The PDK used here is IHP SG13G2 with a modified .lib file: the timing, capacitance and power values were changed, while the .lef, .gds and wire RC files are unchanged. All results below are for the modified .lib, and differ from what the original PDK gives.

<file path="src/rtl/multicycle_control.sv">
// multicycle_control: multi-cycle MIPS control FSM with mem_ready wait states and a timeout watchdog.
// Define MULTICYCLE_JAL_EN to decode opcode 0x03 as JAL (PC+4 written to $31 in JUMP).
module multicycle_control #(
   parameter int ALUOP_WIDTH = 3,
   parameter int MEM_TIMEOUT = 15
) (
   input  logic                   clk,
   input  logic                   reset,
   input  logic [5:0]             op,
   input  logic                   zero,
   input  logic                   mem_ready,
   output logic                   pc_write,
   output logic                   ir_write,
   output logic                   reg_write,
   output logic                   mem_read,
   output logic                   mem_write,
   output logic                   iord,
   output logic                   alu_src_a,
   output logic [1:0]             alu_src_b,
   output logic [1:0]             reg_dst,
   output logic [1:0]             mem_to_reg,
   output logic [1:0]             pc_source,
   output logic [ALUOP_WIDTH-1:0] alu_op,
   output logic [3:0]             state,
   output logic                   illegal_op,
   output logic                   timeout
);
   typedef enum logic [3:0] {
      FETCH = 4'd0, DECODE, MEM_ADDR, MEM_RD, MEM_WB, MEM_WR, EXEC_R, R_WB,
      EXEC_I, I_WB, BRANCH, JUMP, ERROR
   } stateT;
   localparam int CW = MEM_TIMEOUT > 1 ? $clog2(MEM_TIMEOUT + 1) : 1;
   stateT cur, nextState, decodeNext;
   logic [CW-1:0] waitCnt;
   logic isWait, expire, isJal;
   logic [2:0] aluFn;
`ifdef MULTICYCLE_JAL_EN
   assign isJal = op == 6'h03;
`else
   assign isJal = 1'b0;
`endif
   assign isWait = cur == FETCH || cur == MEM_RD || cur == MEM_WR;
   assign expire = MEM_TIMEOUT != 0 && isWait && !mem_ready && waitCnt == CW'(MEM_TIMEOUT - 1);
   always_comb begin
      decodeNext = FETCH;
      case (op)
         6'h00: decodeNext = EXEC_R;
         6'h23, 6'h2b: decodeNext = MEM_ADDR;
         6'h08, 6'h0c, 6'h0d, 6'h0f: decodeNext = EXEC_I;
         6'h04, 6'h05: decodeNext = BRANCH;
         6'h02: decodeNext = JUMP;
`ifdef MULTICYCLE_JAL_EN
         6'h03: decodeNext = JUMP;
`endif
         default: decodeNext = FETCH;
      endcase
   end
   always_comb begin
      nextState = FETCH;
      case (cur)
         FETCH: nextState = mem_ready ? DECODE : FETCH;
         DECODE: nextState = decodeNext;
         MEM_ADDR: nextState = op == 6'h23 ? MEM_RD : MEM_WR;
         MEM_RD: nextState = mem_ready ? MEM_WB : MEM_RD;
         MEM_WR: nextState = mem_ready ? FETCH : MEM_WR;
         EXEC_R: nextState = R_WB;
         EXEC_I: nextState = I_WB;
         ERROR: nextState = ERROR;
         default: nextState = FETCH;
      endcase
      if (expire) nextState = ERROR;
   end
   always_ff @(posedge clk) begin
      if (reset) begin
         cur <= FETCH;
         waitCnt <= '0;
         illegal_op <= 1'b0;
         timeout <= 1'b0;
      end else begin
         cur <= nextState;
         waitCnt <= isWait && !mem_ready ? waitCnt + 1'b1 : '0;
         illegal_op <= illegal_op | (cur == DECODE && decodeNext == FETCH);
         timeout <= timeout | expire;
      end
   end
   always_comb begin
      pc_write = 1'b0;
      ir_write = 1'b0;
      reg_write = 1'b0;
      mem_read = 1'b0;
      mem_write = 1'b0;
      iord = 1'b0;
      alu_src_a = 1'b0;
      alu_src_b = 2'b00;
      reg_dst = 2'b00;
      mem_to_reg = 2'b00;
      pc_source = 2'b00;
      aluFn = 3'b000;
      case (cur)
         FETCH: begin
            mem_read = 1'b1;
            alu_src_b = 2'b01;
            aluFn = 3'b010;
            ir_write = mem_ready;
            pc_write = mem_ready;
         end
         DECODE: begin
            alu_src_b = 2'b11;
            aluFn = 3'b010;
         end
         MEM_ADDR: begin
            alu_src_a = 1'b1;
            alu_src_b = 2'b10;
            aluFn = 3'b010;
         end
         MEM_RD: begin
            iord = 1'b1;
            mem_read = 1'b1;
         end
         MEM_WB: begin
            reg_write = 1'b1;
            mem_to_reg = 2'b01;
         end
         MEM_WR: begin
            iord = 1'b1;
            mem_write = 1'b1;
         end
         EXEC_R: begin
            alu_src_a = 1'b1;
            aluFn = 3'b111;
         end
         R_WB: begin
            reg_write = 1'b1;
            reg_dst = 2'b01;
         end
         EXEC_I: begin
            alu_src_a = 1'b1;
            alu_src_b = 2'b10;
            aluFn = op == 6'h08 ? 3'b110 : op == 6'h0c ? 3'b011 : op == 6'h0d ? 3'b101 : 3'b001;
         end
         I_WB: reg_write = 1'b1;
         BRANCH: begin
            alu_src_a = 1'b1;
            aluFn = 3'b100;
            pc_source = 2'b01;
            pc_write = op == 6'h04 ? zero : !zero;
         end
         JUMP: begin
            pc_source = 2'b10;
            pc_write = 1'b1;
            reg_write = isJal;
            reg_dst = isJal ? 2'b10 : 2'b00;
            mem_to_reg = isJal ? 2'b10 : 2'b00;
         end
         default: aluFn = 3'b000;
      endcase
      // reset aborts any in-flight instruction without a stray strobe
      if (reset) {pc_write, ir_write, reg_write, mem_read, mem_write} = 5'b0;
   end
   assign alu_op = ALUOP_WIDTH'(aluFn);
   assign state = cur;
endmodule
</file>
<file path="config.mk">
export PLATFORM = ihp-sg13g2
export DESIGN_NAME = multicycle_control
export DESIGN_NICKNAME = d
export VERILOG_FILES = /design/src/rtl/multicycle_control.sv
export SDC_FILE = /design/constraint.sdc
export NUM_CORES = 1
export LEC_CHECK = 0
export BUFFER_PORTS_ARGS = -buffer_cell sg13g2_buf_2
export CORE_MARGIN = 30
export CORE_UTILIZATION = 45
export CTS_CLUSTER_SIZE = 5
export DETAILED_ROUTE_END_ITERATION = 8
export LIB_FILES = /design/modified/sg13g2_stdcell_typ_1p20V_25C.lib
export PLACE_DENSITY = 0.7
export REMOVE_ABC_BUFFERS = 1
export SLEW_MARGIN = 25
export SYNTH_ARGS = -nofsm -noshare
export SYNTH_HDL_FRONTEND = slang
export SYNTH_SLANG_ARGS = --single-unit
</file>
<file path="constraint.sdc">
create_clock -name clk -period 1.1 [get_ports clk]
set_input_delay 0.055 -clock clk [delete_from_list [all_inputs] [get_ports clk]]
set_output_delay 0.055 -clock clk [all_outputs]
set_load 0.02 [all_outputs]
</file>
<file path="ihp-sg13g2_excerpts/config.mk">
# From ihp-sg13g2/config.mk (excerpt)
# A value set with ?= is a default, which the design's own settings replace.
export DONT_USE_CELLS += \
sg13g2_lgcp_1 \
sg13g2_sighold \
sg13g2_slgcp_1 \
sg13g2_dfrbp_2
export IO_PLACER_V ?= Metal2
export IO_PLACER_H ?= Metal3
export CORE_MARGIN ?= 17.5
export PLACE_DENSITY ?= 0.65
export MIN_ROUTING_LAYER    ?= Metal2
export MAX_ROUTING_LAYER    ?= Metal5
</file>
<file path="ihp-sg13g2_excerpts/tech.lef">
# From ihp-sg13g2/lef/sg13g2_tech.lef (excerpt)
LAYER Metal1
  TYPE ROUTING ;
  DIRECTION HORIZONTAL ;
  PITCH 0.42 ;
  WIDTH 0.16 ;
END Metal1
LAYER Metal2
  TYPE ROUTING ;
  DIRECTION VERTICAL ;
  PITCH 0.48 ;
  WIDTH 0.20 ;
END Metal2
LAYER Metal3
  TYPE ROUTING ;
  DIRECTION HORIZONTAL ;
  PITCH 0.42 ;
  WIDTH 0.20 ;
END Metal3
LAYER Metal4
  TYPE ROUTING ;
  DIRECTION VERTICAL ;
  PITCH 0.48 ;
  WIDTH 0.20 ;
END Metal4
LAYER Metal5
  TYPE ROUTING ;
  DIRECTION HORIZONTAL ;
  PITCH 0.42 ;
  WIDTH 0.20 ;
END Metal5
# From ihp-sg13g2/lef/sg13g2_stdcell.lef (excerpt)
SITE CoreSite
  CLASS CORE ;
  SIZE 0.48 BY 3.78 ;
END CoreSite
</file>
<file path="ihp-sg13g2_excerpts/setRC.tcl">
# From ihp-sg13g2/setRC.tcl (excerpt)
# Resistance in kohm and capacitance in pF, per um of wire. Final timing uses extracted values instead.
set_layer_rc -layer Metal2 -resistance 2.53519E-03 -capacitance 1.69121E-04
set_layer_rc -layer Metal3 -resistance 1.54329E-03 -capacitance 1.82832E-04
set_layer_rc -layer Metal4 -resistance 6.31424E-04 -capacitance 1.66454E-04
set_layer_rc -layer Metal5 -resistance 6.84051E-04 -capacitance 8.57431E-05
set_wire_rc -signal -resistance 2.07259E-03 -capacitance 1.73072E-04
set_wire_rc -clock -resistance 2.48603E-03 -capacitance 1.44812E-04
</file>
<file path="ihp-sg13g2_excerpts/modified/cells.lib">
/* Modified .lib (not the original IHP SG13G2 values) */
/* An excerpt, not the whole library; the values are the modified ones that the flow read. It holds,
   for a selection of cell families, the type with the most instances after synthesis of run 1. It
   also covers part of the worst setup path after synthesis of run 1. Some of that path's arcs have
   their delay table, with only the index points near the path's slews and loads. Where several
   tables fit an arc's edges, the slowest sets its delay; tables that set no delay on this path are
   left out. Further tables are examples, with their first few index points only. Other cells,
   attributes and tables are omitted. */
/* /design/modified/sg13g2_stdcell_typ_1p20V_25C.lib (modified) */
library (sg13g2_stdcell_typ_1p20V_25C) {
  delay_model : table_lookup;
  capacitive_load_unit (1,pf);
  leakage_power_unit : "1pW";
  time_unit : "1ns";
  voltage_unit : "1V";
  nom_voltage : 1.2;
  power_lut_template (POWER_7x7ds1) {
    variable_1 : input_transition_time;
    variable_2 : total_output_net_capacitance;
  }
  lu_table_template (TIMING_DELAY_7x7ds1) {
    variable_1 : input_net_transition;
    variable_2 : total_output_net_capacitance;
  }
  power_lut_template (passive_POWER_7x1ds1) {
    variable_1 : input_transition_time;
  }
  cell (sg13g2_a21oi_1) {
    area : 9.072;
    cell_leakage_power : 241.546;
    pin (Y) {
      direction : "output";
      function : "!((A1*A2)+B1)";
    }
    pin (A1) {
      direction : "input";
      capacitance : 0.00322489;
    }
    pin (A2) {
      direction : "input";
      capacitance : 0.00326295;
    }
    pin (B1) {
      direction : "input";
      capacitance : 0.00307977;
    }
  }
  cell (sg13g2_a221oi_1) {
    area : 14.5152;
    pin (Y) {
      direction : "output";
      function : "!((A1*A2)+(B1*B2)+C1)";
      timing () {
        related_pin : "A2";
        timing_sense : negative_unate;
        timing_type : combinational;
        when : "(A1 * B1 * !B2 * !C1)";
        cell_rise (TIMING_DELAY_7x7ds1) {
          index_1 ("0.0186, 0.0966");
          index_2 ("0.001, 0.0234");
          values ( \
            "0.161325, 0.432859", \
            "0.202488, 0.475732" \
          );
        }
      }
    }
    pin (A1) {
      direction : "input";
      capacitance : 0.00317421;
    }
    pin (A2) {
      direction : "input";
      capacitance : 0.00321264;
    }
    pin (B1) {
      direction : "input";
      capacitance : 0.00312925;
    }
    pin (B2) {
      direction : "input";
      capacitance : 0.00323203;
    }
    pin (C1) {
      direction : "input";
      capacitance : 0.00305581;
    }
  }
  cell (sg13g2_and2_1) {
    area : 9.072;
    cell_leakage_power : 202.287;
    pin (X) {
      direction : "output";
      function : "(A*B)";
      timing () {
        related_pin : "A";
        timing_sense : positive_unate;
        timing_type : combinational;
        cell_rise (TIMING_DELAY_7x7ds1) {
          index_1 ("0.0186, 0.0966");
          index_2 ("0.001, 0.0234, 0.039");
          values ( \
            "0.0556899, 0.113469, 0.150179", \
            "0.0827292, 0.141326, 0.177972" \
          );
        }
      }
    }
    pin (A) {
      direction : "input";
      capacitance : 0.00221203;
    }
    pin (B) {
      direction : "input";
      capacitance : 0.00220642;
    }
  }
  cell (sg13g2_buf_1) {
    area : 7.2576;
    cell_leakage_power : 167.682;
    pin (X) {
      direction : "output";
      function : "A";
      timing () {
        related_pin : "A";
        timing_sense : positive_unate;
        timing_type : combinational;
        cell_fall (TIMING_DELAY_7x7ds1) {
          index_1 ("0.0186, 0.0966");
          index_2 ("0.0234, 0.039");
          values ( \
            "0.10897, 0.144202", \
            "0.143557, 0.178856" \
          );
        }
      }
    }
    pin (A) {
      direction : "input";
      capacitance : 0.00219549;
    }
  }
  cell (sg13g2_buf_16) {
    area : 45.36;
    pin (X) {
      direction : "output";
      function : "A";
      timing () {
        related_pin : "A";
        timing_sense : positive_unate;
        timing_type : combinational;
        cell_fall (TIMING_DELAY_7x7ds1) {
          index_1 ("0.0186, 0.0966, 0.174");
          index_2 ("0.001, 0.3744");
          values ( \
            "0.0637541, 0.130856", \
            "0.101159, 0.169567", \
            "0.125993, 0.196464" \
          );
        }
      }
    }
    pin (A) {
      direction : "input";
      capacitance : 0.0165384;
    }
  }
  cell (sg13g2_dfrbpq_1) {
    area : 48.9888;
    cell_leakage_power : 627.935;
    pin (Q) {
      direction : "output";
      function : "IQ";
      timing () {
        related_pin : "CLK";
        timing_sense : non_unate;
        timing_type : rising_edge;
        cell_fall (TIMING_DELAY_7x7ds1) {
          index_1 ("0.0186, 0.0966, 0.174");
          index_2 ("0.0234, 0.039");
          values ( \
            "0.188206, 0.219358", \
            "0.222168, 0.253443", \
            "0.244896, 0.276137" \
          );
        }
      }
    }
    pin (CLK) {
      direction : "input";
      capacitance : 0.0026312;
      internal_power () {
        rise_power (passive_POWER_7x1ds1) {
          index_1 ("0.0186, 0.0966");
          values ( \
            "0.0111573, 0.0107671" \
          );
        }
      }
    }
    pin (D) {
      direction : "input";
      capacitance : 0.00134864;
    }
    pin (RESET_B) {
      direction : "input";
      capacitance : 0.00483233;
    }
    ff (IQ,IQN) {
      clear : "RESET_B'";
      clocked_on : "CLK";
      next_state : "D";
    }
  }
  cell (sg13g2_inv_1) {
    area : 5.4432;
    cell_leakage_power : 74.9738;
    pin (Y) {
      direction : "output";
      function : "!(A)";
      timing () {
        related_pin : "A";
        timing_sense : negative_unate;
        timing_type : combinational;
        cell_rise (TIMING_DELAY_7x7ds1) {
          index_1 ("0.0186, 0.0966, 0.174");
          index_2 ("0.001, 0.0234, 0.039");
          values ( \
            "0.0250889, 0.103574, 0.156327", \
            "0.0485967, 0.155402, 0.210257", \
            "0.0603403, 0.196457, 0.257709" \
          );
        }
      }
    }
    pin (A) {
      direction : "input";
      capacitance : 0.00237998;
    }
  }
  cell (sg13g2_mux2_1) {
    area : 18.144;
    cell_leakage_power : 416.313;
    pin (X) {
      direction : "output";
      function : "(!S*A0)+(S*A1)";
      timing () {
        related_pin : "A0";
        timing_sense : positive_unate;
        timing_type : combinational;
        cell_rise (TIMING_DELAY_7x7ds1) {
          index_1 ("0.0186, 0.0966, 0.174");
          index_2 ("0.001, 0.0234");
          values ( \
            "0.080873, 0.153164", \
            "0.117227, 0.189858", \
            "0.141965, 0.215511" \
          );
        }
      }
    }
    pin (A0) {
      direction : "input";
      capacitance : 0.00278055;
    }
    pin (A1) {
      direction : "input";
      capacitance : 0.00288461;
    }
    pin (S) {
      direction : "input";
      capacitance : 0.00505031;
    }
  }
  cell (sg13g2_nand2_1) {
    area : 7.2576;
    cell_leakage_power : 94.2449;
    pin (Y) {
      direction : "output";
      function : "!(A*B)";
    }
    pin (A) {
      direction : "input";
      capacitance : 0.00256848;
    }
    pin (B) {
      direction : "input";
      capacitance : 0.00265053;
    }
  }
  cell (sg13g2_nand3b_1) {
    area : 12.7008;
    pin (Y) {
      direction : "output";
      function : "!(!A_N*B*C)";
      timing () {
        related_pin : "A_N";
        timing_sense : positive_unate;
        timing_type : combinational;
        cell_fall (TIMING_DELAY_7x7ds1) {
          index_1 ("0.0966, 0.174");
          index_2 ("0.001, 0.0234");
          values ( \
            "0.11094, 0.253006", \
            "0.130946, 0.273088" \
          );
        }
      }
    }
    pin (A_N) {
      direction : "input";
      capacitance : 0.00197808;
    }
    pin (B) {
      direction : "input";
      capacitance : 0.00264605;
    }
    pin (C) {
      direction : "input";
      capacitance : 0.00266096;
    }
  }
  cell (sg13g2_nor2_1) {
    area : 7.2576;
    cell_leakage_power : 184.09;
    pin (Y) {
      direction : "output";
      function : "!(A+B)";
      timing () {
        related_pin : "A";
        timing_sense : negative_unate;
        timing_type : combinational;
        cell_rise (TIMING_DELAY_7x7ds1) {
          index_1 ("0.0186, 0.0966, 0.174");
          index_2 ("0.001, 0.0234");
          values ( \
            "0.0343973, 0.141792", \
            "0.0538007, 0.167313", \
            "0.0643438, 0.189581" \
          );
        }
      }
      internal_power () {
        related_pin : "B";
        rise_power (POWER_7x7ds1) {
          index_1 ("0.0186, 0.0966, 0.174");
          index_2 ("0.001, 0.0234");
          values ( \
            "0.00184645, 0.0021918", \
            "0.00177749, 0.00198243", \
            "0.00190487, 0.00196415" \
          );
        }
      }
    }
    pin (A) {
      direction : "input";
      capacitance : 0.00337515;
    }
    pin (B) {
      direction : "input";
      capacitance : 0.00324016;
    }
  }
  cell (sg13g2_o21ai_1) {
    area : 9.072;
    cell_leakage_power : 240.616;
    pin (Y) {
      direction : "output";
      function : "!((A1+A2)*B1)";
      timing () {
        related_pin : "A1";
        timing_sense : negative_unate;
        timing_type : combinational;
        cell_rise (TIMING_DELAY_7x7ds1) {
          index_1 ("0.0186, 0.0966, 0.174");
          index_2 ("0.001, 0.0234, 0.039");
          values ( \
            "0.0909044, 0.304133, 0.450138", \
            "0.129674, 0.348204, 0.494594", \
            "0.154882, 0.38592, 0.532847" \
          );
        }
      }
    }
    pin (A1) {
      direction : "input";
      capacitance : 0.00306811;
    }
    pin (A2) {
      direction : "input";
      capacitance : 0.00303995;
    }
    pin (B1) {
      direction : "input";
      capacitance : 0.00292076;
    }
  }
  cell (sg13g2_or4_1) {
    area : 14.5152;
    cell_leakage_power : 268.075;
    pin (X) {
      direction : "output";
      function : "(A+B+C+D)";
      timing () {
        related_pin : "A";
        timing_sense : positive_unate;
        timing_type : combinational;
        cell_rise (TIMING_DELAY_7x7ds1) {
          index_1 ("0.0186, 0.0966, 0.174");
          index_2 ("0.001, 0.0234, 0.039");
          values ( \
            "0.055391, 0.112497, 0.148728", \
            "0.0907166, 0.147697, 0.183941", \
            "0.115127, 0.17312, 0.209232" \
          );
        }
      }
    }
    pin (A) {
      direction : "input";
      capacitance : 0.00207028;
    }
    pin (B) {
      direction : "input";
      capacitance : 0.00199772;
    }
    pin (C) {
      direction : "input";
      capacitance : 0.00197151;
    }
    pin (D) {
      direction : "input";
      capacitance : 0.00190583;
    }
  }
  cell (sg13g2_tiehi) {
    area : 7.2576;
    cell_leakage_power : 61.5501;
    pin (L_HI) {
      direction : "output";
      function : "1";
    }
  }
  cell (sg13g2_xor2_1) {
    area : 14.5152;
    cell_leakage_power : 186.665;
    pin (X) {
      direction : "output";
      function : "(A^B)";
      timing () {
        related_pin : "A";
        timing_sense : non_unate;
        timing_type : combinational;
        cell_rise (TIMING_DELAY_7x7ds1) {
          index_1 ("0.0186, 0.0966, 0.174");
          index_2 ("0.001, 0.0234");
          values ( \
            "0.046981, 0.152534", \
            "0.0698717, 0.179014", \
            "0.08388, 0.201304" \
          );
        }
      }
      internal_power () {
        related_pin : "B";
        rise_power (POWER_7x7ds1) {
          index_1 ("0.0186, 0.0966");
          index_2 ("0.001, 0.0234");
          values ( \
            "0.00853478, 0.00803189", \
            "0.00769779, 0.00763111" \
          );
        }
      }
    }
    pin (A) {
      direction : "input";
      capacitance : 0.00471112;
    }
    pin (B) {
      direction : "input";
      capacitance : 0.0042112;
    }
  }
}
</file>
The following results are with the modified .lib, not the original.
-- Word level (Yosys, flattened, before mapping)
Index checks and enable logic that the tools add are counted.
- $add $sub $neg: 1
- equal/unequal tests: 22
- mux-type cells: 28
- bitwise gates (word level): 3
- reductions and logical operators: 21
- operators with widths (cell ; number):
    4-bit one-hot mux with 8 select lines ; 1
    4-bit == test, second input constant ; 6
    6-bit by 4-bit == test with 1-bit output, second input constant ; 4
    4-bit one-hot mux with 5 select lines ; 1
    3-bit 2-to-1 mux ; 6
    4-bit by 3-bit == test with 1-bit output, second input constant ; 4
    1-bit 2-to-1 mux ; 15
    2-bit OR reduction ; 7
    6-bit by 3-bit == test with 1-bit output, second input constant ; 2
    6-bit == test, second input constant ; 2
    3-bit one-hot mux with 4 select lines ; 1
    4-bit by 2-bit == test with 1-bit output, second input constant ; 2
    4-bit logical NOT ; 2
    4-bit OR reduction ; 2
    6-bit by 2-bit == test with 1-bit output, second input constant ; 1
    6-bit logical NOT ; 1
    2-bit one-hot mux with 3 select lines ; 1
    3-bit OR reduction ; 2
    4-bit by 1-bit adder with 4-bit output, second input constant ; 1
    4-bit by 1-bit == test with 1-bit output, second input constant ; 1
    4-bit 2-to-1 mux ; 1
    2-bit one-hot mux with 2 select lines ; 1
    1-bit logical AND ; 3
    1-bit one-hot mux with 3 select lines ; 1
    4 further kinds ; 7
- register bits: 10
- input port bits: 10
- output and inout bits: 24
- logic and storage cells: 80

-- Longest topological paths before layout
Gate-level depths: netlist of run 1.
- word-level depth: 6
- depth in mapped cells: 6
- mapped depth without buffers: 5

-- Least setup slack after synthesis of run 1
Ideal clock, no wire load.
- path type: register -> output
- start point: reg cur[0] (netlist: state[0])
- end point: out pc_write
- data arrival time: 1025 ps
- required time: 1045 ps
- setup slack: 20 ps
- cell stages (with the launch flop): 5
- path buffers: 2
- cells stage by stage: dfrbpq_1 buf_16 buf_1 nand3b_1 a221oi_1
- word-level cells in the longest chain between the ends: 3
- elaborated cells between the ends (all ways): 5
- those cells by class: 2 x eq/ne; 2 x mux; 1 x reduce/logical
- RTL lines (element ; RTL line ; source):
    start, declared ; 33 ; stateT cur, nextState, decodeNext;
    start signal, assigned ; 80 ; cur <= nextState;
    4-bit == test / 4-bit logical NOT (equally long branches) ; 99 ; case (cur)
    1-bit one-hot mux with 3 select lines (*) ; 99 ;
    1-bit 2-to-1 mux (*) ; 158 ; if (reset) {pc_write, ir_write, reg_write, mem_read, mem_write} = 5'b0;
    end, declared ; 12 ; output logic pc_write,
Every way passes the cells marked *; elsewhere a longest branch is shown, timed or not.

-- Final worst setup path of run 1
Same ends and word-level chain as after synthesis.

-- Cells and area after synthesis of run 1, for the excerpt's cell types
- instances and area (cell type ; number ; area of all instances (um^2)):
    nor2_1 ; 21 ; 152.4
    nand2_1 ; 13 ; 94.3
    a21oi_1 ; 11 ; 99.8
    dfrbpq_1 ; 10 ; 489.9
    xor2_1 ; 7 ; 101.6
    buf_1 ; 7 ; 50.8
    inv_1 ; 6 ; 32.7
    a221oi_1 ; 5 ; 72.6
    o21ai_1 ; 5 ; 45.4
    nand3b_1 ; 3 ; 38.1
    and2_1 ; 3 ; 27.2
    mux2_1 ; 2 ; 36.3
    buf_16 ; 1 ; 45.4
    or4_1 ; 1 ; 14.5
    tiehi ; 1 ; 7.3
    other types (21) ; 49 ; 564.2
    total ; 145 ; 1872.4

-- Cell delays on the worst setup path before layout of run 1
Ideal clock, no wire load.
- path type: register -> output
- clock arrival at the launching flip-flop: 0.0000 ns
- arcs (cell type ; timing arc ; edges ; input slew (ns) ; load (pF) ; arc delay (ns)):
    dfrbpq_1 ; CLK->Q ; rise->fall ; 0.0000 ; 0.0388 ; 0.2108
    buf_16 ; A->X ; fall->fall ; 0.1120 ; 0.0328 ; 0.1120
    buf_1 ; A->X ; fall->fall ; 0.0257 ; 0.0300 ; 0.1270
    nand3b_1 ; A_N->Y ; fall->fall ; 0.1004 ; 0.0063 ; 0.1457
    a221oi_1 ; A2->Y ; fall->rise ; 0.0881 ; 0.0200 ; 0.4296
- data arrival time: 1.0250 ns
- required time: 1.0450 ns
- setup slack: 0.0200 ns

The following results are with the modified .lib, not the original.
==> flow_metrics.env, run 1 <==
export IMPL_drv_fanout=0
export IMPL_tightest_slew_ps=228
export IMPL_avgSynthCellArea_um2=12.9
export IMPL_clockBufferDepth=2
export IMPL_hold_viol=0
export IMPL_track_usage_pct=3.87
export IMPL_cts_clk_slew_worst_paths_ps=50
export IMPL_place_gp_congestion=0.513
export IMPL_grt_pass1_vias=1097
export IMPL_core_area_mm2=0.00410
export IMPL_vias=1132
export IMPL_setup_viol=0
export IMPL_diodes=0
export IMPL_ioPinCount=34
export IMPL_yosysWarningCount=1
export IMPL_initial_core_util_pct=45.6
export IMPL_io_buffers=31
export IMPL_metal2_length_um=2430
export IMPL_status="complete, no violations"
export IMPL_hp_class="input port to flop"
export IMPL_fillers=251
export IMPL_drt_initial_drc_count=85
export IMPL_metal4_length_um=133
export IMPL_preCtsSetupSlack_ps=85.5
export IMPL_synth_distinct_cells=36
export IMPL_period_share_pct=95.5
export IMPL_wire_per_inst_um=22.8
export IMPL_max_vdd_ir_drop_uv=2700
export IMPL_drcViolationCount=0
export IMPL_stdcell_area_mm2=0.00229
export IMPL_reg2reg_slack_ps=70
export IMPL_grt_pass1_wl_um=6930
export IMPL_via_per_inst=5.69
export IMPL_root_buffer="buf_2"
export IMPL_synthCells=145
export IMPL_cts_tree="done"
export IMPL_hold_end="state[2]"
export IMPL_crit_type="flop to output pin"
export IMPL_max_freq_mhz=952
export IMPL_regArea_um2=497
export IMPL_grt_setup_unrepaired="true"
export IMPL_seq_area_frac_synth_pct=26.2
export IMPL_crit_fanout=6
export IMPL_rows=17
export IMPL_wl_metal3_um=1980
export IMPL_dp_hpwl_um=3700
export IMPL_grt_antenna_before_repair=0
export IMPL_final_setup_worst_slack_ps=49.1
export IMPL_slew_violations=0
export IMPL_clock_skew_ps=1.22
export IMPL_worst_r2r_endpoint="state[2]"
export IMPL_grt_ovfl_total=0
export IMPL_crit_required_ps=1040
export IMPL_reg2reg_from="state[0]"
export IMPL_die_area_mm2=0.0155
export IMPL_cap_viol_max_count=0
export IMPL_start_kind="flop"
export IMPL_fin_tns_setup_ps=0
export IMPL_p_per_area_mw_per_mm2=331
export IMPL_relSlewSlack_pct=90.9
export IMPL_h_tree_depth=1
export IMPL_clock_latency_ps=150
export IMPL_place_area_mm2=0.00215
export IMPL_multi_input_area_mm2=0.00116
export IMPL_period_minus_slack_ps=1050
export IMPL_fp_dieH_um=125
export IMPL_ys_ff_latch=10
export IMPL_worstPathArrival_ps=1000
export IMPL_hp_start="reset"
export IMPL_numCtsBuffers=3
export IMPL_min_path_cells=2
export IMPL_postRouteAntennaNets=0
export IMPL_routed_wl_um=4540
export IMPL_syn_to_final_growth_pct=22.4
export IMPL_worstSetupEndpointType="output pin"
export IMPL_layout_nets=211
export IMPL_grt_max_degree=9
export IMPL_netlist_area_mm2=0.00187
export IMPL_die_x_um=125
export IMPL_cts_sinks=10
export IMPL_reg2reg_depth=6
export IMPL_final_layout_size_suffix_gt1_share_pct=28.1
export IMPL_leakagePower_nw=145
export IMPL_nWellTaps=0
export IMPL_drtPass1Iterations=4
==> worst max path at each step <==
stage	from	end	cells past startpoint
final	state[0]	pc_write	4
after global routing	state[0]	pc_write	4
after floorplan	state[0]	state[2]	5
after global placement	op[4]	pc_write	6
after CTS	state[2]	pc_write	5
after detailed placement	state[0]	state[2]	5
==> registers in the layout (all words and copies together), names as in the netlist <==
name and cells:
timeout 1, illegal_op 1, state 4, waitCnt 4
==> Yosys cell counts (all sizes together) <==
cell type  count  share of area [%]
a21o           3                2.0
a21oi         12                6.1
a221oi         5                3.9
a22oi          1               0.58
and2           3                1.5
buf           13                9.4
dfrbpq        10                 26
inv            7                2.1
mux2           2                1.9
nand2         13                5.0
nand2b         5                2.7
nand3          5                2.4
nand3b         3                2.0
nand4          2                1.2
nor2          21                8.1
nor2b          6                3.3
nor3           9                5.1
nor4           5                3.5
o21ai          5                2.4
or2            1               0.48
or3            1               0.68
or4            1               0.78
tiehi          1               0.39
tielo          1               0.39
xnor2          3                2.3
xor2           7                5.4
==> placed cells by master (no fill, tap or decap), drive strengths merged <==
| master | count |
|---|---|
| a21oi | 12 |
| nand2 | 13 |
| or3 | 1 |
| nand3b | 3 |
| mux2 | 2 |
| nor3 | 9 |
| dfrbpq | 10 |
| nand3 | 5 |
| nor2b | 6 |
| tiehi | 10 |
| or4 | 1 |
| a22oi | 1 |
| nand2b | 5 |
| nor4 | 5 |
| buf | 57 |
| xor2 | 7 |
| a221oi | 5 |
| o21ai | 5 |
| a21o | 3 |
| and2 | 3 |
| nor2 | 21 |
| inv | 7 |
| nand4 | 2 |
| or2 | 1 |
| xnor2 | 3 |
| tielo | 2 |
==> logic make-up after synthesis <==
family / Yosys count / share of synthesized area (%)
AOI/OAI and AO/OA: 26 / 15.0
xor gates and xnor gates: 10 / 7.75
buffers and inverters: 20 / 11.5
DFF: 10 / 26.2
muxes: 2 / 1.94
other: 2 / 0.775
and+or+nand+nor: 75 / 36.8
==> report_power, final <==
group / switching [mW] / internal [mW]
Clock: 0.0647 / 0.0378
Combinational: 0.0912 / 0.0517
Sequential: 0.00639 / 0.508
==> routing by layer <==
| layer | vias to the layer above | global-route usage [%] | part of all wire (%) |
|---|---|---|---|
| Metal2 | 501 | 9.81 | 53 |
| Metal5 | - | 0 | 0 |
| Metal4 | 0 | 0 | 2.9 |
| Metal1 | 599 | - | - |
| Metal3 | 32 | 6.08 | 44 |
==> metrics by stage <==
stage | hold slack (ps) | instances | power, mW | util [%]
after floorplan | 103 | 142 | 0.600 | -
final | 75.3 | 199 | 0.760 | 55.9
after detailed placement | 245 | 186 | 0.655 | 52.3
after global routing | 76.9 | 199 | 0.795 | 55.9
after CTS | 77.3 | 189 | 0.759 | 53.5
after global placement | 241 | 186 | 0.652 | 52.3
==> area by class of cell <==
class	count	share of cell area (%)
Clock buffer	3	1.19
Inverter	7	1.74
Multi-Input combinational cell	113	50.8
Sequential cell	10	21.7
Tie cell	12	3.80
Timing Repair Buffer	54	20.8
==> worst max-delay path, cell delays in order (launching register included) <==
cell,delay (ps)
dfrbpq_2,180
buf_2,110
nand3b_1,140
a221oi_1,250
buf_2,160
==> what timing repair did <==
action	in CTS	in global routing
setup buffers	0	10
hold buffers	0	0
setup endpoints to repair	4	5
gates resized for setup	9	6
cloned	0	0
pin swaps	1	3
Power figures use the tool's default switching activity.
==> inputs of run 2 (changes only) <==
- CORE_MARGIN: 30 -> 20
The following results are with the modified .lib, not the original.
==> run 2 against run 1 <==
  * Non-clock buffer count stayed put
  * Worst hold slack worse by 0.66 ps
  * Sequential share of layout area hardly changed
  * Combinational power is 3% lower
  * First-iteration DRC count is 1.2% lower
  * Flip-flop and latch count stayed put
  * Sequential power hardly changed
  * Clock skew is 3.0 ps higher
  * Critical path depth is 2 higher
  * Clock-buffer cell count stayed put
  * Core utilization is 3.1 points higher
  * Maximum frequency is 2.5% higher
  * Critical endpoint is now state[2]
  * Highest routed layer unchanged
==> flow_metrics.env, run 2 (synthesized netlist as in run 1, its figures left out) <==
export IMPL_setup_worst_path_start="state[2]"
export IMPL_cts_sinks=10
export IMPL_path_cells="buf_4 > nor2b_2 > nand3_1 > o21ai_1 > a21oi_2 > a21oi_2"
export IMPL_grt_max_degree=9
export IMPL_vias=1117
export IMPL_period_minus_slack_ps=1030
export IMPL_grt_ovfl_total=0
export IMPL_cap_viol_max_count=0
export IMPL_dp_hpwl_um=3420
export IMPL_drcViolationCount=0
export IMPL_h_tree_depth=1
export IMPL_drt_initial_drc_count=84
export IMPL_fillers=238
export IMPL_cellInternalPower_mw=0.596
export IMPL_p_per_area_mw_per_mm2=330
export IMPL_total_power_mw=0.758
export IMPL_combPwrFrac_pct=18.3
export IMPL_final_common_cell="buf_2"
export IMPL_clockBufferDepth=2
export IMPL_via_per_inst=5.61
export IMPL_place_gp_congestion=0.543
export IMPL_relSlewSlack_pct=90.1
export IMPL_cp_slowest_stage_delay_ps=200
export IMPL_initial_core_util_pct=48.1
export IMPL_diodes=0
export IMPL_tightest_slew_ps=249
export IMPL_clock_latency_ps=160
export IMPL_setup_worst_path_end="state[2]"
export IMPL_mostFrequentLayoutCells="buf_2, nor2_1, buf_1, nand2_1"
export IMPL_final_layout_size_suffix_gt1_share_pct=28.1
export IMPL_grt_antenna_before_repair=0
export IMPL_routed_wl_um=4120
export IMPL_ioPinCount=34
export IMPL_leakagePower_nw=130
export IMPL_fin_tns_setup_ps=0
export IMPL_drv_fanout=0
export IMPL_rows=16
export IMPL_postRouteAntennaNets=0
export IMPL_worst_r2r_endpoint="state[2]"
export IMPL_setup_viol=0
export IMPL_drtPass1Iterations=4
export IMPL_wire_per_inst_um=20.7
export IMPL_cp_depth=6
export IMPL_reg2reg_from="state[2]"
export IMPL_worstPathArrival_ps=1080
export IMPL_core_area_mm2=0.00389
export IMPL_fp_dieH_um=105
export IMPL_cpLargestDelayFamily="compound AO/OA/AOI/OAI gates"
export IMPL_switchingPower_mw=0.161
export IMPL_nWellTaps=0
export IMPL_slew_violations=0
export IMPL_crit_buf_inv=1
export IMPL_numCtsBuffers=3
export IMPL_track_usage_pct=5.42
export IMPL_cts_clk_slew_worst_paths_ps=50
export IMPL_root_buffer="buf_2"
export IMPL_regArea_um2=497
export IMPL_die_area_mm2=0.0109
export IMPL_reg2reg_depth=6
export IMPL_preCtsSetupSlack_ps=67.3
export IMPL_hold_viol=0
export IMPL_clkPwrFrac_pct=13.8
export IMPL_crit_slowest_cell="dfrbpq_2"
export IMPL_reg2reg_slack_ps=70
export IMPL_start_kind="flop"
export IMPL_syn_to_final_growth_pct=22.5
export IMPL_grt_pass1_wl_um=6650
export IMPL_die_x_um=105
export IMPL_layout_nets=211
export IMPL_status="complete, no violations"
export IMPL_cts_tree="done"
export IMPL_hp_class="input port to flop"
export IMPL_final_setup_worst_slack_ps=74.8
export IMPL_crit_fanout=6
export IMPL_holdWs_ps=74.6
export IMPL_max_vdd_ir_drop_uv=3200
export IMPL_cpMostUsedCell="a21oi_2"
export IMPL_period_share_pct=93.2
export IMPL_p_seq_share_pct=67.9
export IMPL_clock_skew_ps=4.27
export IMPL_multi_input_area_mm2=0.00116
export IMPL_crit_required_ps=1150
export IMPL_crit_type="flop to flop"
export IMPL_worstSetupEndpointType="flop"
export IMPL_io_buffers=31
export IMPL_swShare_pct=21.3
export IMPL_grt_pass1_vias=1111
export IMPL_final_util_pct=59.0
export IMPL_max_freq_mhz=975
==> run 2: cell type report <==
cell class | count | area share (%)
timing repair buffer | 54 | 20.8
sequential | 10 | 21.7
inverter | 7 | 1.74
multi-input combinational | 113 | 50.8
clock buffer | 3 | 1.19
tie | 12 | 3.80
==> run 2: stage by stage <==
stage,instances,cell area [um^2]
finish,199,2290
global route,199,2290
CTS,193,2210
detailed placement,190,2170
global placement,190,2170
floorplan,142,1770
==> run 2: how the worst min path moves through the flow <==
| stage | startpoint | to | cells after the start |
|---|---|---|---|
| floorplan | reset | state[3] | 1 |
| global route | reset | state[2] | 2 |
| global placement | reset | state[2] | 2 |
| CTS | reset | state[2] | 2 |
| detailed placement | reset | state[2] | 2 |
| finish | reset | state[2] | 2 |
==> run 2: what timing repair did <==
item                                    in CTS  in global routing
pin swaps                                    0                  3
endpoints found under the setup margin       4                 10
resized for setup                            6                  9
hold buffers                                 0                  0
setup buffers                                0                  6
==> run 2: worst reg2reg max path, delay by kind of cell, from the launching register on <==
| kind | cells | stage delay (ps) |
|---|---|---|
| simple gates | 2 | 210 |
| flops | 1 | 200 |
| compound gates | 3 | 420 |
| buf+inv | 1 | 90 |
==> run 2: power groups by stage <==
stage               registers, mW  logic [mW]  clock network [mW]
floorplan                   0.529      0.0709                   0
global placement            0.520       0.131                   0
detailed placement          0.520       0.134                   0
CTS                         0.513       0.135               0.110
global route                0.514       0.154               0.121
finish                      0.514       0.138               0.105
==> run 2: metal layers <==
layer   routed length, um  share of wire [%]  global-route usage, %
Metal5                  0                  0                      0
Metal3               1790                 44                   8.34
Metal2               2210                 54                   14.0
Metal4                120                2.9                  0.182
==> inputs of run 3 (changes only) <==
- ABC_AREA: default -> 1
- CAP_MARGIN: default -> 25
- CORE_AREA: default -> 20 20 83 86
- CORE_MARGIN: 20 -> default
- CORE_UTILIZATION: 45 -> default
- DIE_AREA: default -> 0 0 103 106
- PLACE_DENSITY: 0.7 -> 0.65
The following results are with the modified .lib, not the original.
==> run 3 against run 2 <==
  * Largest cell class unchanged
  * Register-to-register slack improved by 60 ps
  * Die area barely moved
  * Highest routed layer unchanged
  * Clock-buffer cell count did not move
  * Via count fell by 16%
==> flow_metrics.env, run 3 <==
export IMPL_synthCells=144
export IMPL_via_per_inst=5.03
export IMPL_wire_per_inst_um=19.7
export IMPL_reg2reg_slack_ps=130
export IMPL_synth_xor_area_share_pct=1.84
export IMPL_yosys_area_share_simple_pct=57.4
export IMPL_synth_comb_area_leader="simple AND/OR/NAND/NOR gates"
export IMPL_h_tree_depth=1
export IMPL_dp_hpwl_um=3160
export IMPL_crit_slowest_cell="dfrbpq_1"
export IMPL_ys_ff_latch=10
export IMPL_cpMostUsedCell="nor2_2"
export IMPL_rows=16
export IMPL_final_layout_size_suffix_gt1_share_pct=27.8
export IMPL_ys_top_cells_by_area="dfrbpq_1, nor2_1, nand2_1"
export IMPL_cts_clk_slew_worst_paths_ps=60
export IMPL_path_cells="nor2_2 > nand2_2 > nor2_2 > nand2_1 > o21ai_1 > buf_2"
export IMPL_slew_violations=0
export IMPL_cts_sinks=10
export IMPL_cts_tree="done"
export IMPL_layout_nets=199
export IMPL_min_path_cells=2
export IMPL_grt_max_degree=9
export IMPL_fp_dieH_um=106
export IMPL_worstSetupEndpointType="output pin"
export IMPL_cpLargestDelayFamily="simple AND/OR/NAND/NOR gates"
export IMPL_synth_top_cell_by_area="dfrbpq_1"
export IMPL_clockBufferDepth=2
export IMPL_diodes=0
export IMPL_ioPinCount=34
export IMPL_drv_fanout=0
export IMPL_max_vdd_ir_drop_uv=3850
export IMPL_fin_tns_setup_ps=0
export IMPL_grt_antenna_before_repair=0
export IMPL_final_common_cell="buf_2"
export IMPL_setup_worst_path_start="state[0]"
export IMPL_worstPathArrival_ps=930
export IMPL_yosysMostFrequentCell="nor2_1"
export IMPL_cellInternalPower_mw=0.583
export IMPL_vias=941
export IMPL_period_minus_slack_ps=989
export IMPL_postRouteAntennaNets=0
export IMPL_tightest_slew_ps=194
export IMPL_drtPass1Iterations=4
export IMPL_io_buffers=31
export IMPL_reg2reg_from="state[2]"
export IMPL_final_util_pct=52.1
export IMPL_core_area_mm2=0.00377
export IMPL_grt_pass1_vias=1032
export IMPL_ys_top_cells_by_count="nor2_1, nand2_1, inv_1"
export IMPL_status="complete, no violations"
export IMPL_crit_type="flop to output pin"
export IMPL_p_seq_share_pct=68.9
export IMPL_crit_buf_inv=1
export IMPL_cp_slowest_stage_delay_ps=200
export IMPL_syn_to_final_growth_pct=24.6
export IMPL_seq_area_frac_synth_pct=31.0
export IMPL_switchingPower_mw=0.162
export IMPL_crit_fanout=5
export IMPL_synth_top_area_share_pct=31.0
export IMPL_clock_skew_ps=4.03
export IMPL_die_area_mm2=0.0109
export IMPL_grt_setup_unrepaired="false"
export IMPL_synth_distinct_cells=24
export IMPL_period_share_pct=89.9
export IMPL_combPwrFrac_pct=15.6
export IMPL_swShare_pct=21.8
export IMPL_stdcell_area_mm2=0.00197
export IMPL_root_buffer="buf_2"
export IMPL_clock_latency_ps=170
export IMPL_place_area_mm2=0.00191
export IMPL_muxShareOfSynthArea_pct=0
export IMPL_netlist_area_mm2=0.00158
export IMPL_leakagePower_nw=135
export IMPL_grt_ovfl_total=0
export IMPL_relSlewSlack_pct=92.3
export IMPL_placedCellCount=182
export IMPL_routed_wl_um=3680
export IMPL_die_x_um=103
export IMPL_cap_viol_max_count=0
export IMPL_track_usage_pct=4.89
export IMPL_setup_viol=0
export IMPL_initial_core_util_pct=41.8
export IMPL_mostFrequentLayoutCells="buf_2, nor2_1, nand2_1, inv_1, nor2b_1"
export IMPL_grt_pass1_wl_um=5870
export IMPL_avgSynthCellArea_um2=11.0
export IMPL_clkPwrFrac_pct=15.5
export IMPL_nWellTaps=0
export IMPL_worst_r2r_endpoint="state[3]"
export IMPL_hold_end="state[2]"
export IMPL_place_gp_congestion=0.512
export IMPL_reg2reg_depth=8
export IMPL_drt_initial_drc_count=42
export IMPL_hp_start="reset"
export IMPL_p_per_area_mw_per_mm2=379
export IMPL_max_freq_mhz=1010
export IMPL_synthFlopType="dfrbpq_1"
export IMPL_hold_viol=0
export IMPL_start_kind="flop"
export IMPL_numCtsBuffers=3
export IMPL_hp_class="input port to flop"
export IMPL_crit_required_ps=1040
export IMPL_synth_compound_area_share_pct=1.72
export IMPL_yosysWarningCount=1
export IMPL_finalNonFillerCells=187
export IMPL_total_power_mw=0.745
export IMPL_drcViolationCount=0
run 3: cells by family (layout without fill, tap and decap cells):
logic type	count (synthesis)	in the layout
buffers and inverters	19	52
AND/OR/NAND/NOR	108	108
other	2	12
AO/OA/AOI/OAI	3	3
XOR/XNOR	2	2
flip-flops	10	10
run 3: worst max-delay path by stage:
stage	end	slack (ps)	depth (start not counted)
5_1_grt	alu_op[2]	4	6
4_1_cts	alu_op[2]	30	6
3_3_place_gp	waitCnt[2]	180	6
6_report	alu_op[2]	110	6
3_5_place_dp	waitCnt[1]	140	6
2_1_floorplan	reg_write	190	6
run 3: worst register-to-register path: stages, from the launching register on:
cell and delay, ps:
dfrbpq_2 210, nor2_2 110, buf_1 100, nand2_2 90, inv_1 70, nand3_1 130, nand2_1 60, nor3_1 40
nor2b_1 50
run 3: through the flow:
| step | hold WS, ps | setup slack, ps |
|---|---|---|
| floorplan | 103 | 189 |
| global placement | 231 | 179 |
| detailed placement | 237 | 142 |
| CTS | 74.2 | 34.2 |
| global route | 63.8 | 3.57 |
| finish | 72.5 | 111 |
run 3: power by group through the flow:
stage | clock (mW) | combinational [mW] | sequential [mW]
2_1_floorplan | 0 | 0.0683 | 0.524
3_3_place_gp | 0 | 0.113 | 0.521
3_5_place_dp | 0 | 0.115 | 0.521
4_1_cts | 0.123 | 0.115 | 0.512
5_1_grt | 0.138 | 0.130 | 0.513
6_report | 0.116 | 0.116 | 0.514
run 3: what timing repair did:
action                     in CTS  in global routing
hold buffers                    0                  0
pin swaps                       0                  2
setup endpoints to repair       1                  4
gates resized for setup         1                  5
setup buffers                   0                  2
run 3: layout make-up:
| type | count | area [um^2] |
|---|---|---|
| clock buffer | 3 | 27.2 |
| fill | 257 | 1810 |
| sequential | 10 | 495 |
| inverter | 16 | 90.7 |
| tie | 12 | 87.1 |
| timing repair buffer | 33 | 296 |
| multi-input combinational | 113 | 971 |
run 3: per-layer routing:
metal,GRT usage [%],wire (um),up-vias
Metal1,-,-,522
Metal2,12.2,1930,409
Metal3,7.97,1710,10
Metal4,0,33,0
Metal5,0,0,-
